$ cat src/rtl/ir_seq.sv
// Instruction-register sequencer: latches opcode, CB-page and interrupt state at
// instruction end, tracks the M-cycle index and drives the complementary pre-decode bus.
module ir_seq (
    input  logic        CLK,
    input  logic        RESET,
    input  logic [7:0]  D,
    input  logic        M_END,
    input  logic        INSTR_END,
    input  logic        CB_NEXT,
    input  logic        IRQ_REQ,
    input  logic        HALT,
    output logic [25:0] a,
    output logic [7:0]  IR,
    output logic [2:0]  MCYC,
    output logic        INT_ACK,
    output logic        CB_ACT
);

    localparam int unsigned IR_W   = 8;
    localparam int unsigned MCYC_W = 3;
    localparam logic [MCYC_W-1:0] MCYC_MAX = MCYC_W'(7);

    logic [IR_W-1:0]   ir_q,   ir_d;
    logic              cb_q,   cb_d;
    logic              irq_q,  irq_d;
    logic [MCYC_W-1:0] mcyc_q, mcyc_d;
    logic              int_ack_q, int_ack_d;
    logic              advance;

    // Sequencing state moves only on an unstalled M-cycle end.
    always_comb begin
        ir_d      = ir_q;
        cb_d      = cb_q;
        irq_d     = irq_q;
        mcyc_d    = mcyc_q;
        int_ack_d = 1'b0;
        advance   = M_END & ~HALT;
        if (advance) begin
            if (!INSTR_END) begin
                if (mcyc_q != MCYC_MAX) begin
                    mcyc_d = mcyc_q + MCYC_W'(1);
                end
            end else begin
                mcyc_d    = '0;
                cb_d      = CB_NEXT;
                irq_d     = IRQ_REQ & ~CB_NEXT;
                ir_d      = irq_d ? IR_W'(0) : D;
                int_ack_d = irq_d & ~irq_q;
            end
        end
    end

    always_ff @(posedge CLK or posedge RESET) begin
        if (RESET) begin
            ir_q      <= '0;
            cb_q      <= 1'b0;
            irq_q     <= 1'b0;
            mcyc_q    <= '0;
            int_ack_q <= 1'b0;
        end else begin
            ir_q      <= ir_d;
            cb_q      <= cb_d;
            irq_q     <= irq_d;
            mcyc_q    <= mcyc_d;
            int_ack_q <= int_ack_d;
        end
    end

    // Pre-decode bus is a pure rewiring of flop outputs, so each true/complement pair stays exact.
    always_comb begin
        a    = '0;
        a[0] = ~irq_q;
        a[1] = irq_q;
        a[2] = ~cb_q;
        a[3] = cb_q;
        for (int i = 0; i < 8; i++) begin
            a[4 + 2*i] = ir_q[7 - i];
            a[5 + 2*i] = ~ir_q[7 - i];
        end
        for (int j = 0; j < 3; j++) begin
            a[20 + 2*j] = mcyc_q[2 - j];
            a[21 + 2*j] = ~mcyc_q[2 - j];
        end
    end

    assign IR      = ir_q;
    assign MCYC    = mcyc_q;
    assign INT_ACK = int_ack_q;
    assign CB_ACT  = cb_q;

endmodule

$ cat config.mk
export PLATFORM = asap7
export DESIGN_NAME = ir_seq
export DESIGN_NICKNAME = d
export VERILOG_FILES = /design/src/rtl/ir_seq.sv
export SDC_FILE = /design/constraint.sdc
export NUM_CORES = 1
export LEC_CHECK = 0
export BUFFER_PORTS_ARGS = -buffer_cell BUFx4_ASAP7_75t_R
export CAP_MARGIN = 10
export CORE_ASPECT_RATIO = 0.9
export CORE_UTILIZATION = 40
export CORNER = TC
export CTS_BUF_LIST = BUFx2_ASAP7_75t_R
export CTS_CLUSTER_DIAMETER = 25
export DETAILED_ROUTE_END_ITERATION = 10
export GPL_ROUTABILITY_DRIVEN = 1
export PLACE_DENSITY = 0.82
export SYNTH_ARGS = -nofsm -noshare
export SYNTH_HDL_FRONTEND = slang
export SYNTH_SLANG_ARGS = --single-unit
export TNS_END_PERCENT = 20
$ cat constraint.sdc
# times in ps, capacitances in fF
create_clock -name CLK -period 230 [get_ports CLK]
set_clock_uncertainty 5 [all_clocks]
set_input_delay 34.5 -clock CLK [delete_from_list [all_inputs] [get_ports CLK]]
set_output_delay 34.5 -clock CLK [all_outputs]
set_load 10 [all_outputs]
# Word level (Yosys, flattened, before mapping)

Cells that the tools add are included.

Register bits: 14
Input bits: 15
Output and inout bits: 39
Word-level logic and storage cells: 33

Add/sub/neg operators: 1
Equality and inequality tests: 1
Mux-type cells: 5
Bitwise logic cells: 18
Reduce and logical (&&, ||, !) cells: 3

Operators by type and width:

| cell                                         | count |
|---|---|
| inverter 1 bit                               | 15 |
| 2-to-1 mux 8 bit                             | 1 |
| 2-to-1 mux 3 bit                             | 2 |
| AND reduction 2 bit                          | 2 |
| adder 3 x 1 -> 3 bit (second input constant) | 1 |
| bitwise AND 1 bit                            | 3 |
| != test 3 bit (second input constant)        | 1 |
| 2-to-1 mux 1 bit                             | 2 |
| nonzero test 2 bit                           | 1 |

# Longest topological paths before layout

Gate-level depths: netlist of the first run.

Depth after elaboration: 5
Depth in mapped cells: 4
Depth with buffers taken out: 3

# Least setup slack after synthesis of the first run

Ideal clock, no wire load.

Path kind: register to output
From: register mcyc_q[0] (netlist: MCYC[0])
To: output port a[24]
Arrival: 250.8 ps
Required time: 190.5 ps
Path slack: -60.3 ps
Stages on the path, launching flop included: 3
Path buffers: 1
Cells stage by stage: DFFASRHQNx1 -> INVx1 -> BUFx2

RTL lines:

| what                   | line | RTL |
|---|---|---|
| from (decl)            | 26   | `logic [MCYC_W-1:0] mcyc_q, mcyc_d;` |
| from (signal assigned) | 64   | `mcyc_q <= mcyc_d;` |
| to (decl)              | 12   | `output logic [25:0] a,` |

No word-level cell between the ends.

# Worst setup path after layout of the first run

From: register mcyc_q[1] (netlist: MCYC[1])
To: output port a[22]

No word-level cell between the ends.

==> summary.txt, run 1 <==
Status -> finished, final reports clean
Fin crit period -> 223.4 ps
Startpoint types -> flip-flop
# resized after CTS -> 0
Via/cell ratio -> 5.438
CTS tree -> built
Dpl cells -> 180
DP HPWL -> 241.1 microns
Nets -> 163
Largest fanout on the critical path -> 4
Setup WS post-layout -> 6.591 ps
Multi-input logic area -> 5.059 sq um
Clk root buf -> BUFx2
CTS sink count -> 14
Pre-Repair DR Iteration Count -> 2
Cell Area, Placed -> 18.84 sq um
PD cells -> 19040 mW/mm^2
Post-synthesis area per instance -> 0.1376 sq um
WHS -> 9.590 ps
Non-Filler Instances -> 185
Crit path DAT -> 184 ps
Share of layout cells above drive strength 1 -> 64.63%
Post-Synthesis Cells -> 92
Synth cell types -> 20
DR WL M4 -> 47 microns
Worst hold-check path type -> input pin to flip-flop
Final Total Pwr -> 0.3656 mW
Worst skew pair latency -> 42 ps
Starting density of the core -> 41.91%
Avg WL per Cell -> 1.573 microns
ANT nets after route -> 0
Fillers -> 158
Clk pin slew, worst setup/hold paths -> 27 ps
IO Port Bufs -> 53
Synth Register Bits -> 14
Final Slew Violations -> 0
Slowest stage cell, crit path -> DFFASRHQNx1
FF+latch area -> 5.307 sq um
Core Region -> 30.20 sq um
Die height -> 7.336 microns
Cts hold-fix bufs -> 0
M2 wire length -> 102 microns
DR iter-0 viols -> 5
Drt drc -> 0
Synth-to-Final Area Change -> 51.73%
Worst-margin pin slew -> 123.4 ps
H-tree depth -> 1
CP Cell Sequence -> INVx3 > BUFx4
Dpl ws -> 33.32 ps
GR Util All Layers -> 6.318%
M3 wire len -> 122 microns
Crit. End Element -> output pin
Final Hold Fails -> 0
DIE AREA -> 58.17 sq um
Largest net degree at the start of global routing -> 15
Max clock buf depth -> 2
Post-Syn Area -> 12.66 sq um
Required time of the critical path -> 191 ps
First-pass GRT wire length -> 448 microns
# IOs -> 54
Vias in the first global route -> 1005
RSZ-0062 raised after global routing -> yes
VDD IR max -> 8.721 mV
Post-Route WL -> 291 microns
CP max stage delay -> 82 ps
Post-route cell area -> 19.20 sq um
Setup violations, final -> 0
Slew margin rel. -> 61.43%
Die Wd -> 7.929 microns
Max Cap Viol -> 0
Leak -> 15.28 nW
Row count -> 19
Post CTS Setup Buffer Count -> 0
Via count -> 1006
Ant diodes -> 0
GPL Wtd Cong -> 0.5432
Cts bufs inserted -> 3
Worst setup path class -> flip-flop to output pin
Remaining Overflow, GRT -> 0
Tcrit/Tclk final -> 97.13%
Fmax -> 4476 MHz
Top routing layer used -> M5
Syn. warnings -> 1
Sequential area share after synthesis -> 41.94%
==> logic make-up (layout without fill, tap and decap cells) <==
group | count (synthesis) | in the layout | synth area share (%)
flops | 14 | 14 | 41.94
simple gates | 9 | 9 | 6.912
buf+inv | 37 | 79 | 17.74
compound gates | 31 | 31 | 33.06
other cells | 1 | 14 | 0.3456
==> worst paths after layout <==
path,start,to,slack (ps),depth (start not counted)
setup / recovery,MCYC[1],a[22],7,2
hold / removal,IRQ_REQ,INT_ACK,10,2
setup reg to reg,MCYC[1],MCYC[2],57,3
hold reg to reg,irq_q,INT_ACK,61,1
max in group asynchronous,RESET,IR[7],175,2
min in group asynchronous,RESET,CB_ACT,18,2
==> per-stage QoR <==
stage / setup TNS (ps) / util [%]
after floorplan: -75.15 / -
after global placement: 0 / 62.39
after detailed placement: 0 / 62.39
after CTS: 0 / 63.30
after global routing: -0.4131 / 63.59
final: 0 / 63.59
==> flip-flops by register name, indices dropped and copies added (netlist names) <==
signal   cells
irq_q        1
MCYC         3
INT_ACK      1
IR           8
CB_ACT       1
==> critical path: cells and delay by family (launching register included) <==
family,cells,cell delay (ps)
buf+inv,2,58
flops,1,82
==> synthesized netlist by cell type (all sizes together) <==
library cell  instances  area (sq um)
OAI22                 1        0.1458
OR4                   1        0.1021
DFFASRHQN            14         5.307
AO21                  9        0.7873
AND5                  1        0.1166
AND3                  1       0.08748
OA31                  8         1.750
INV                  20        0.9040
BUF                  17         1.341
AND4                  2        0.2187
TIEHI                 1       0.04374
OA21                 11         1.123
AOI22                 1        0.1458
AND2                  1       0.08748
AO31                  1        0.2333
OR3                   3        0.2624
==> power breakdown <==
part,internal [mW],switching [mW],total [mW]
Sequential,0.0696,0.0134,0.0830
Clock,0.0146,0.0243,0.0389
Combinational,0.0804,0.163,0.244
==> routing by layer <==
layer	vias to the layer above	GRT usage [%]
M7	-	0
M6	0	0
M5	0	2.882
M4	23	4.681
M3	89	12.05
M2	506	11.77
M1	388	-
==> layout make-up <==
cell class	instances	area share, %
tie	14	3.189
multi-input combinational	40	26.35
clock buffer	3	1.139
tap	38	5.771
clock inverter	1	0.3037
timing repair buffer	55	29.08
sequential	14	27.64
inverter	20	6.530
==> placed cells by master, fill, tap and decap left out, types with 2 or more instances in the layout <==
cell,count
DFFASRHQNx1,14
OR3x1,3
BUFx3,2
BUFx2,3
INVx3,12
INVx2,3
TIEHIx1,14
AO21x1,9
OA21x2,11
INVx1,6
OA31x2,8
BUFx4,53
Power figures use the tool's default switching activity.
==> run 2: changes to the inputs <==
Settings changed: ABC_AREA set to 1, PLACE_DENSITY 0.82 to unset, PLACE_DENSITY_LB_ADDON set to 0.08.
==> run 2 against run 1 <==
Net effect:
- clock-buffer cell count unchanged
- hold slack better by 3.7 ps
- design area is 6.1% higher
- sequential power rose by 8.9%
- first-iteration DRC count rose by 100%
- cell count up 12%
- flip-flop and latch count did not move
==> summary.txt, run 2 <==
Status -> finished, final reports clean (unchanged)
Vias in the first global route -> 1073 (was 1005)
Post CTS Setup Buffer Count -> 1 (was 0)
Avg WL per Cell -> 1.255 microns (was 1.573 microns)
Post-synth top cells -> 31 x NAND2x1, 24 x INVx1, 14 x DFFASRHQNx1 (was 18 x INVx1, 14 x BUFx2, 14 x DFFASRHQNx1)
Dpl ws -> 47.32 ps (was 33.32 ps)
Die Wd -> 8.199 microns (was 7.929 microns)
Post-synthesis area per instance -> 0.1224 sq um (was 0.1376 sq um)
VDD IR max -> 5.110 mV (was 8.721 mV)
Die height -> 7.579 microns (was 7.336 microns)
IO Port Bufs -> 53 (unchanged)
CTS sink count -> 14 (unchanged)
Fillers -> 200 (was 158)
Clk pin slew, worst setup/hold paths -> 27 ps (about the same)
DP HPWL -> 224.3 microns (was 241.1 microns)
Max clock buf depth -> 2 (unchanged)
Max Cap Viol -> 0 (unchanged)
Slew margin rel. -> 61.81% (was 61.43%)
Reg2Reg Depth -> 4 (was 3)
Instance count on the critical path -> 1 (was 2)
Starting density of the core -> 41.62% (was 41.91%)
Share of layout cells above drive strength 1 -> 45.83% (was 64.63%)
Crit path DAT -> 185 ps (was 184 ps)
Share of the synthesized area in the top cell type -> 38.36% (was 41.94%)
End point of the critical path -> a[23] (was a[22])
Required time of the critical path -> 191 ps (about the same)
Synth cell types -> 18 (was 20)
Pre-Repair DR Iteration Count -> 2 (unchanged)
DIE AREA -> 62.14 sq um (was 58.17 sq um)
Most frequent cell after synthesis -> NAND2x1 (was INVx1)
Critical path origin -> MCYC[1] (unchanged)
CTS tree -> built (unchanged)
Via/cell ratio -> 4.827 (was 5.438)
Synth Flop Type -> DFFASRHQNx1 (unchanged)
Post-Route WL -> 261 microns (was 291 microns)
Worst skew pair latency -> 42 ps (about the same)
Largest fanout on the critical path -> 5 (was 4)
Final Total Pwr -> 0.4138 mW (was 0.3656 mW)
Most common cell after layout, fill and taps aside -> BUFx4 (unchanged)
Worst setup path class -> flip-flop to output pin (unchanged)
PD cells -> 20310 mW/mm^2 (was 19040 mW/mm^2)
Post-Synthesis Cells -> 113 (was 92)
GR Util All Layers -> 5.619% (was 6.318%)
Flop2flop setup slack -> 44 ps (was 57 ps)
Via count -> 1004 (was 1006)
Cts bufs inserted -> 3 (unchanged)
ANT nets after route -> 0 (unchanged)
CP Cell Sequence -> BUFx4 (was INVx3 > BUFx4)
FF-to-FF End -> MCYC[1] (was MCYC[2])
CP max stage delay -> 88 ps (was 82 ps)
Fmax -> 4463 MHz (was 4476 MHz)
Final Hold Fails -> 0 (unchanged)
Clk root buf -> BUFx2 (unchanged)
Crit. End Element -> output pin (unchanged)
Final Slew Violations -> 0 (unchanged)
Worst-margin pin slew -> 122.2 ps (was 123.4 ps)
First-pass GRT wire length -> 442 microns (was 448 microns)
H-tree depth -> 1 (unchanged)
# IOs -> 54 (unchanged)
DR iter-0 viols -> 10 (was 5)
Buf/Inv on CP -> 1 (was 2)
Drt drc -> 0 (unchanged)
Worst hold-check path type -> input pin to flip-flop (unchanged)
Sequential area share after synthesis -> 38.36% (was 41.94%)
Synth area leaders -> DFFASRHQNx1 38%, NAND2x1 20%, AOI21x1 10%, INVx1 7.6%, BUFx2 6.8% (was DFFASRHQNx1 42%, OA31x2 14%, OA21x2 8.9%, BUFx2 8.1%, AO21x1 6.2%)
Synth-to-Final Area Change -> 47.21% (was 51.73%)
CP delay by family, top -> flip-flops (unchanged)
# resized after CTS -> 0 (unchanged)
Startpoint types -> flip-flop (unchanged)
Setup violations, final -> 0 (unchanged)
Max reg flops -> 8 (unchanged)
Post-Syn Area -> 13.84 sq um (was 12.66 sq um)
Utilization after layout -> 61.27% (was 63.59%)
GPL Wtd Cong -> 0.5091 (was 0.5432)
Nets -> 184 (was 163)
Area leader, netlist -> DFFASRHQNx1 (unchanged)
Core Region -> 33.24 sq um (was 30.20 sq um)
Worst R2R Start -> MCYC[0] (was MCYC[1])
Tcrit/Tclk final -> 97.41% (was 97.13%)
Row count -> 20 (was 19)
Fin crit period -> 224.0 ps (was 223.4 ps)
Largest net degree at the start of global routing -> 15 (unchanged)
Syn. warnings -> 1 (unchanged)
FFs w/ async S/R, synth -> 100.0% (unchanged)
Cts hold-fix bufs -> 0 (unchanged)
Setup TNS Final -> 0 ps (unchanged)
Most frequent cells in the layout -> 53 x BUFx4, 31 x NAND2x1, 14 x DFFASRHQNx1, 14 x TIEHIx1 (was 53 x BUFx4, 14 x DFFASRHQNx1, 14 x TIEHIx1, 12 x INVx3, 11 x OA21x2)
WHS -> 13.31 ps (was 9.590 ps)
RSZ-0062 raised after global routing -> no (was yes)
Remaining Overflow, GRT -> 0 (unchanged)
Leak -> 15.86 nW (was 15.28 nW)
Ant diodes -> 0 (unchanged)
Setup WS post-layout -> 5.958 ps (was 6.591 ps)
Slowest stage cell, crit path -> DFFASRHQNx1 (unchanged)
Synth Register Bits -> 14 (unchanged)
run 2: cell types whose count changed after synthesis, moves of 2 or more:
cell,delta
OA21x2,-11
OR3x1,-3
INVx1,+6
NOR3x1,+2
AOI21x1,+12
NAND2x1,+31
OAI21x1,+4
AO21x1,-9
OA31x2,-8
NOR2x1,+2
run 2: logic make-up after synthesis:
kind of cell	share of synthesized area (%)
other	0.3161
buffers and inverters	19.28
AOI/OAI and AO/OA	13.49
DFF	38.36
xor gates and xnor gates	1.159
and+or+nand+nor	27.40
run 2: worst min-delay path by stage:
stage / cells after the start / startpoint / slack [ps] / to
floorplan: 2 / CB_NEXT / 36 / CB_ACT
global placement: 3 / CB_NEXT / 64 / CB_ACT
detailed placement: 3 / CB_NEXT / 64 / CB_ACT
CTS: 3 / CB_NEXT / 11 / CB_ACT
global route: 3 / CB_NEXT / 11 / CB_ACT
finish: 3 / D[6] / 13 / IR[6]
run 2: power by group:
part | switching, mW | total [mW] | leakage, nW | internal [mW]
clock network | 0.0244 | 0.0390 | 0.256 | 0.0146
logic | 0.197 | 0.284 | 13.4 | 0.0877
registers | 0.0179 | 0.0904 | 2.25 | 0.0725
run 2: stage by stage:
step	std cells	cell area, sq um
4_1_cts	208	20.37
5_1_grt	208	20.37
2_1_floorplan	126	14.99
6_report	208	20.37
3_5_place_dp	203	20.00
3_3_place_gp	203	20.00
run 2: routing by layer:
metal | routed length [microns] | GRT usage, % | vias up | share of wire, %
M7 | 0 | 0 | - | 0
M6 | 0 | 0 | 0 | 0
M5 | 19 | 3.208 | 0 | 7.3
M4 | 35 | 3.531 | 28 | 13
M3 | 112 | 10.22 | 70 | 43
M2 | 93 | 11.06 | 498 | 36
M1 | - | - | 408 | -
run 2: final cells by class:
| cell class | count | area, sq um | area share [%] |
|---|---|---|---|
| tie | 14 | 0.6124 | 3.006 |
| clock buffer | 3 | 0.2187 | 1.074 |
| clock inverter | 1 | 0.05832 | 0.2863 |
| timing repair buffer | 54 | 5.497 | 26.99 |
| tap | 40 | 1.166 | 5.727 |
| multi-input combinational | 55 | 5.817 | 28.56 |
| sequential | 14 | 5.307 | 26.06 |
| inverter | 27 | 1.691 | 8.303 |
==> run 3: changes to the inputs <==
Settings changed: CELL_PAD_IN_SITES_DETAIL_PLACEMENT set to 2, CELL_PAD_IN_SITES_GLOBAL_PLACEMENT set to 2, CORE_UTILIZATION 40 to 28.
Clock period 230 ps to 250 ps, I/O delays scaled along.
==> run 3 against run 2 <==
Net effect:
- wire length up 20%
- die area up 31%
- global-route usage down 0.34 points
- non-clock buffer count down 1
- cell count up 3.4%
- highest routed layer unchanged
==> summary.txt, run 3 (synthesized netlist as in run 2, its figures left out) <==
Cell Area, Placed -> 19.96 sq um (was 20.00 sq um)
Worst-margin pin slew -> 120.6 ps (was 122.2 ps)
Final Total Pwr -> 0.3755 mW (was 0.4138 mW)
CP delay by family, top -> flip-flops (unchanged)
CP Cell Sequence -> BUFx4 (unchanged)
Worst skew pair latency -> 43 ps (was 42 ps)
HP Start -> CB_NEXT (was D[6])
Slowest stage cell, crit path -> DFFASRHQNx1 (unchanged)
Hold Path End -> CB_ACT (was IR[6])
CP max stage delay -> 90 ps (was 88 ps)
Cts bufs inserted -> 3 (unchanged)
Drt drc -> 0 (unchanged)
Die Wd -> 9.409 microns (was 8.199 microns)
Buf/Inv on CP -> 1 (unchanged)
GR Util All Layers -> 5.281% (was 5.619%)
Worst setup path class -> flip-flop to output pin (unchanged)
Dpl cells -> 211 (was 203)
Hold depth -> 3 (unchanged)
Tcrit/Tclk final -> 92.54%
M3 wire len -> 149 microns (was 112 microns)
Synth-to-Final Area Change -> 46.26% (was 47.21%)
Avg WL per Cell -> 1.460 microns (was 1.255 microns)
Fmax -> 4322 MHz
DR WL M4 -> 26 microns (was 35 microns)
Worst R2R Start -> MCYC[0] (unchanged)
Core Region -> 47.59 sq um (was 33.24 sq um)
Max Cap Viol -> 0 (unchanged)
Internal power -> 0.1575 mW (was 0.1748 mW)
# IOs -> 54 (unchanged)
Flop2flop setup slack -> 71 ps (was 44 ps)
Via/cell ratio -> 4.800 (was 4.827)
Non-Filler Instances -> 215 (was 208)
Final Hold Fails -> 0 (unchanged)
VDD IR max -> 2.098 mV (was 5.110 mV)
Most common cell after layout, fill and taps aside -> BUFx4 (unchanged)
Ant diodes -> 0 (unchanged)
Clk pin slew, worst setup/hold paths -> 28 ps (was 27 ps)
H-tree depth -> 1 (unchanged)
Dpl ws -> 62.05 ps (was 47.32 ps)
Seq pwr share -> 21.8% (about the same)
Remaining Overflow, GRT -> 0 (unchanged)
First-pass GRT wire length -> 535 microns (was 442 microns)
Clk root buf -> BUFx2 (unchanged)
Max clock buf depth -> 2 (unchanged)
DP HPWL -> 272.5 microns (was 224.3 microns)
Starting density of the core -> 29.07% (was 41.62%)
CTS sink count -> 14 (unchanged)
Leak -> 15.17 nW (was 15.86 nW)
NetSw -> 0.2180 mW (was 0.2390 mW)
Die height -> 8.668 microns (was 7.579 microns)
Reg2Reg Depth -> 3 (was 4)
DIE AREA -> 81.56 sq um (was 62.14 sq um)
Post-route cell area -> 20.24 sq um (was 20.37 sq um)
Post-Route WL -> 314 microns (was 261 microns)
Post CTS Setup Buffer Count -> 0 (was 1)
Crit path DAT -> 189 ps (was 185 ps)
Crit. End Element -> output pin (unchanged)
M2 wire length -> 116 microns (was 93 microns)
Worst hold-check path type -> input pin to flip-flop (unchanged)
Cts hold-fix bufs -> 0 (unchanged)
# resized after CTS -> 0 (unchanged)
Slew margin rel. -> 62.32% (was 61.81%)
FF-to-FF End -> MCYC[1] (unchanged)
Largest net degree at the start of global routing -> 15 (unchanged)
Final Slew Violations -> 0 (unchanged)
Via count -> 1032 (was 1004)
Switching share of power -> 58.06% (was 57.75%)
Fin crit period -> 231.4 ps
IO Port Bufs -> 53 (unchanged)
GPL Wtd Cong -> 0.4962 (was 0.5091)
Share of layout cells above drive strength 1 -> 40.72% (was 45.83%)
Setup violations, final -> 0 (unchanged)
Nets -> 183 (was 184)
Setup WS post-layout -> 18.64 ps (was 5.958 ps)
Vias in the first global route -> 1126 (was 1073)
Most frequent cells in the layout -> 53 x BUFx4, 31 x NAND2x1, 20 x INVx1, 14 x DFFASRHQNx1, 14 x TIEHIx1 (was 53 x BUFx4, 31 x NAND2x1, 14 x DFFASRHQNx1, 14 x TIEHIx1)
Largest fanout on the critical path -> 6 (was 5)
Pre-Repair DR Iteration Count -> 2 (unchanged)
RSZ-0062 raised after global routing -> no (unchanged)
PD cells -> 18550 mW/mm^2 (was 20310 mW/mm^2)
Combinational fraction of design power -> 68.5% (was 68.7%)
Utilization after layout -> 42.52% (was 61.27%)
Clock share of power -> 9.7% (was 9.4%)
ANT nets after route -> 0 (unchanged)
Status -> finished, final reports clean (unchanged)
Required time of the critical path -> 208 ps (was 191 ps)
DR iter-0 viols -> 3 (was 10)
Startpoint types -> flip-flop (unchanged)
CTS tree -> built (unchanged)
Row count -> 24 (was 20)
Max reg flops -> 8 (unchanged)
==> run 3: layout make-up <==
type | count | area (sq um)
inverters | 27 | 1.414
clock inverters | 1 | 0.05832
clock buffers | 3 | 0.2187
well taps | 48 | 1.400
fillers | 313 | 27.35
tie cells | 14 | 0.6124
flip-flops and latches | 14 | 5.307
repair buffers | 53 | 5.409
multi-input cells | 55 | 5.817
==> run 3: worst reg2reg max path, stage by stage (launching register included) <==
cell and delay (ps):
DFFASRHQNx1 90, XOR2x2 46, NAND2x1 10, NAND2x1 13
==> run 3: worst max-delay path by stage <==
stage / from / endpoint / slack, ps / cells past startpoint
floorplan: IR[4] / a[10] / -27 / 2
global placement: HALT / IR[5] / 65 / 6
detailed placement: HALT / IR[5] / 62 / 6
CTS: MCYC[0] / a[25] / 17 / 1
global route: MCYC[0] / MCYC[0] / 11 / 2
finish: MCYC[0] / a[25] / 19 / 1
==> run 3: power by group through the flow <==
stage / clock (mW) / sequential [mW] / combinational (mW)
final: 0.0365 / 0.0817 / 0.257
after global routing: 0.0391 / 0.0833 / 0.265
after CTS: 0.0378 / 0.0822 / 0.260
after detailed placement: 0 / 0.0838 / 0.260
after global placement: 0 / 0.0834 / 0.259
after floorplan: 0 / 0.127 / 0.154
==> run 3: per-stage QoR <==
step / hold slack, ps / TNS, ps
after floorplan: 38.64 / -239.7
after global placement: 67.15 / 0
after detailed placement: 67.13 / 0
after CTS: 13.30 / 0
after global routing: 13.29 / 0
final: 14.51 / 0
==> run 3: per-layer routing <==
layer | vias up | track usage, % | share of wire (%)
M1 | 406 | - | -
M2 | 525 | 10.08 | 37
M3 | 67 | 10.24 | 47
M4 | 34 | 2.769 | 8.3
M5 | 0 | 2.810 | 7.0
M6 | 0 | 0 | 0
M7 | - | 0 | 0
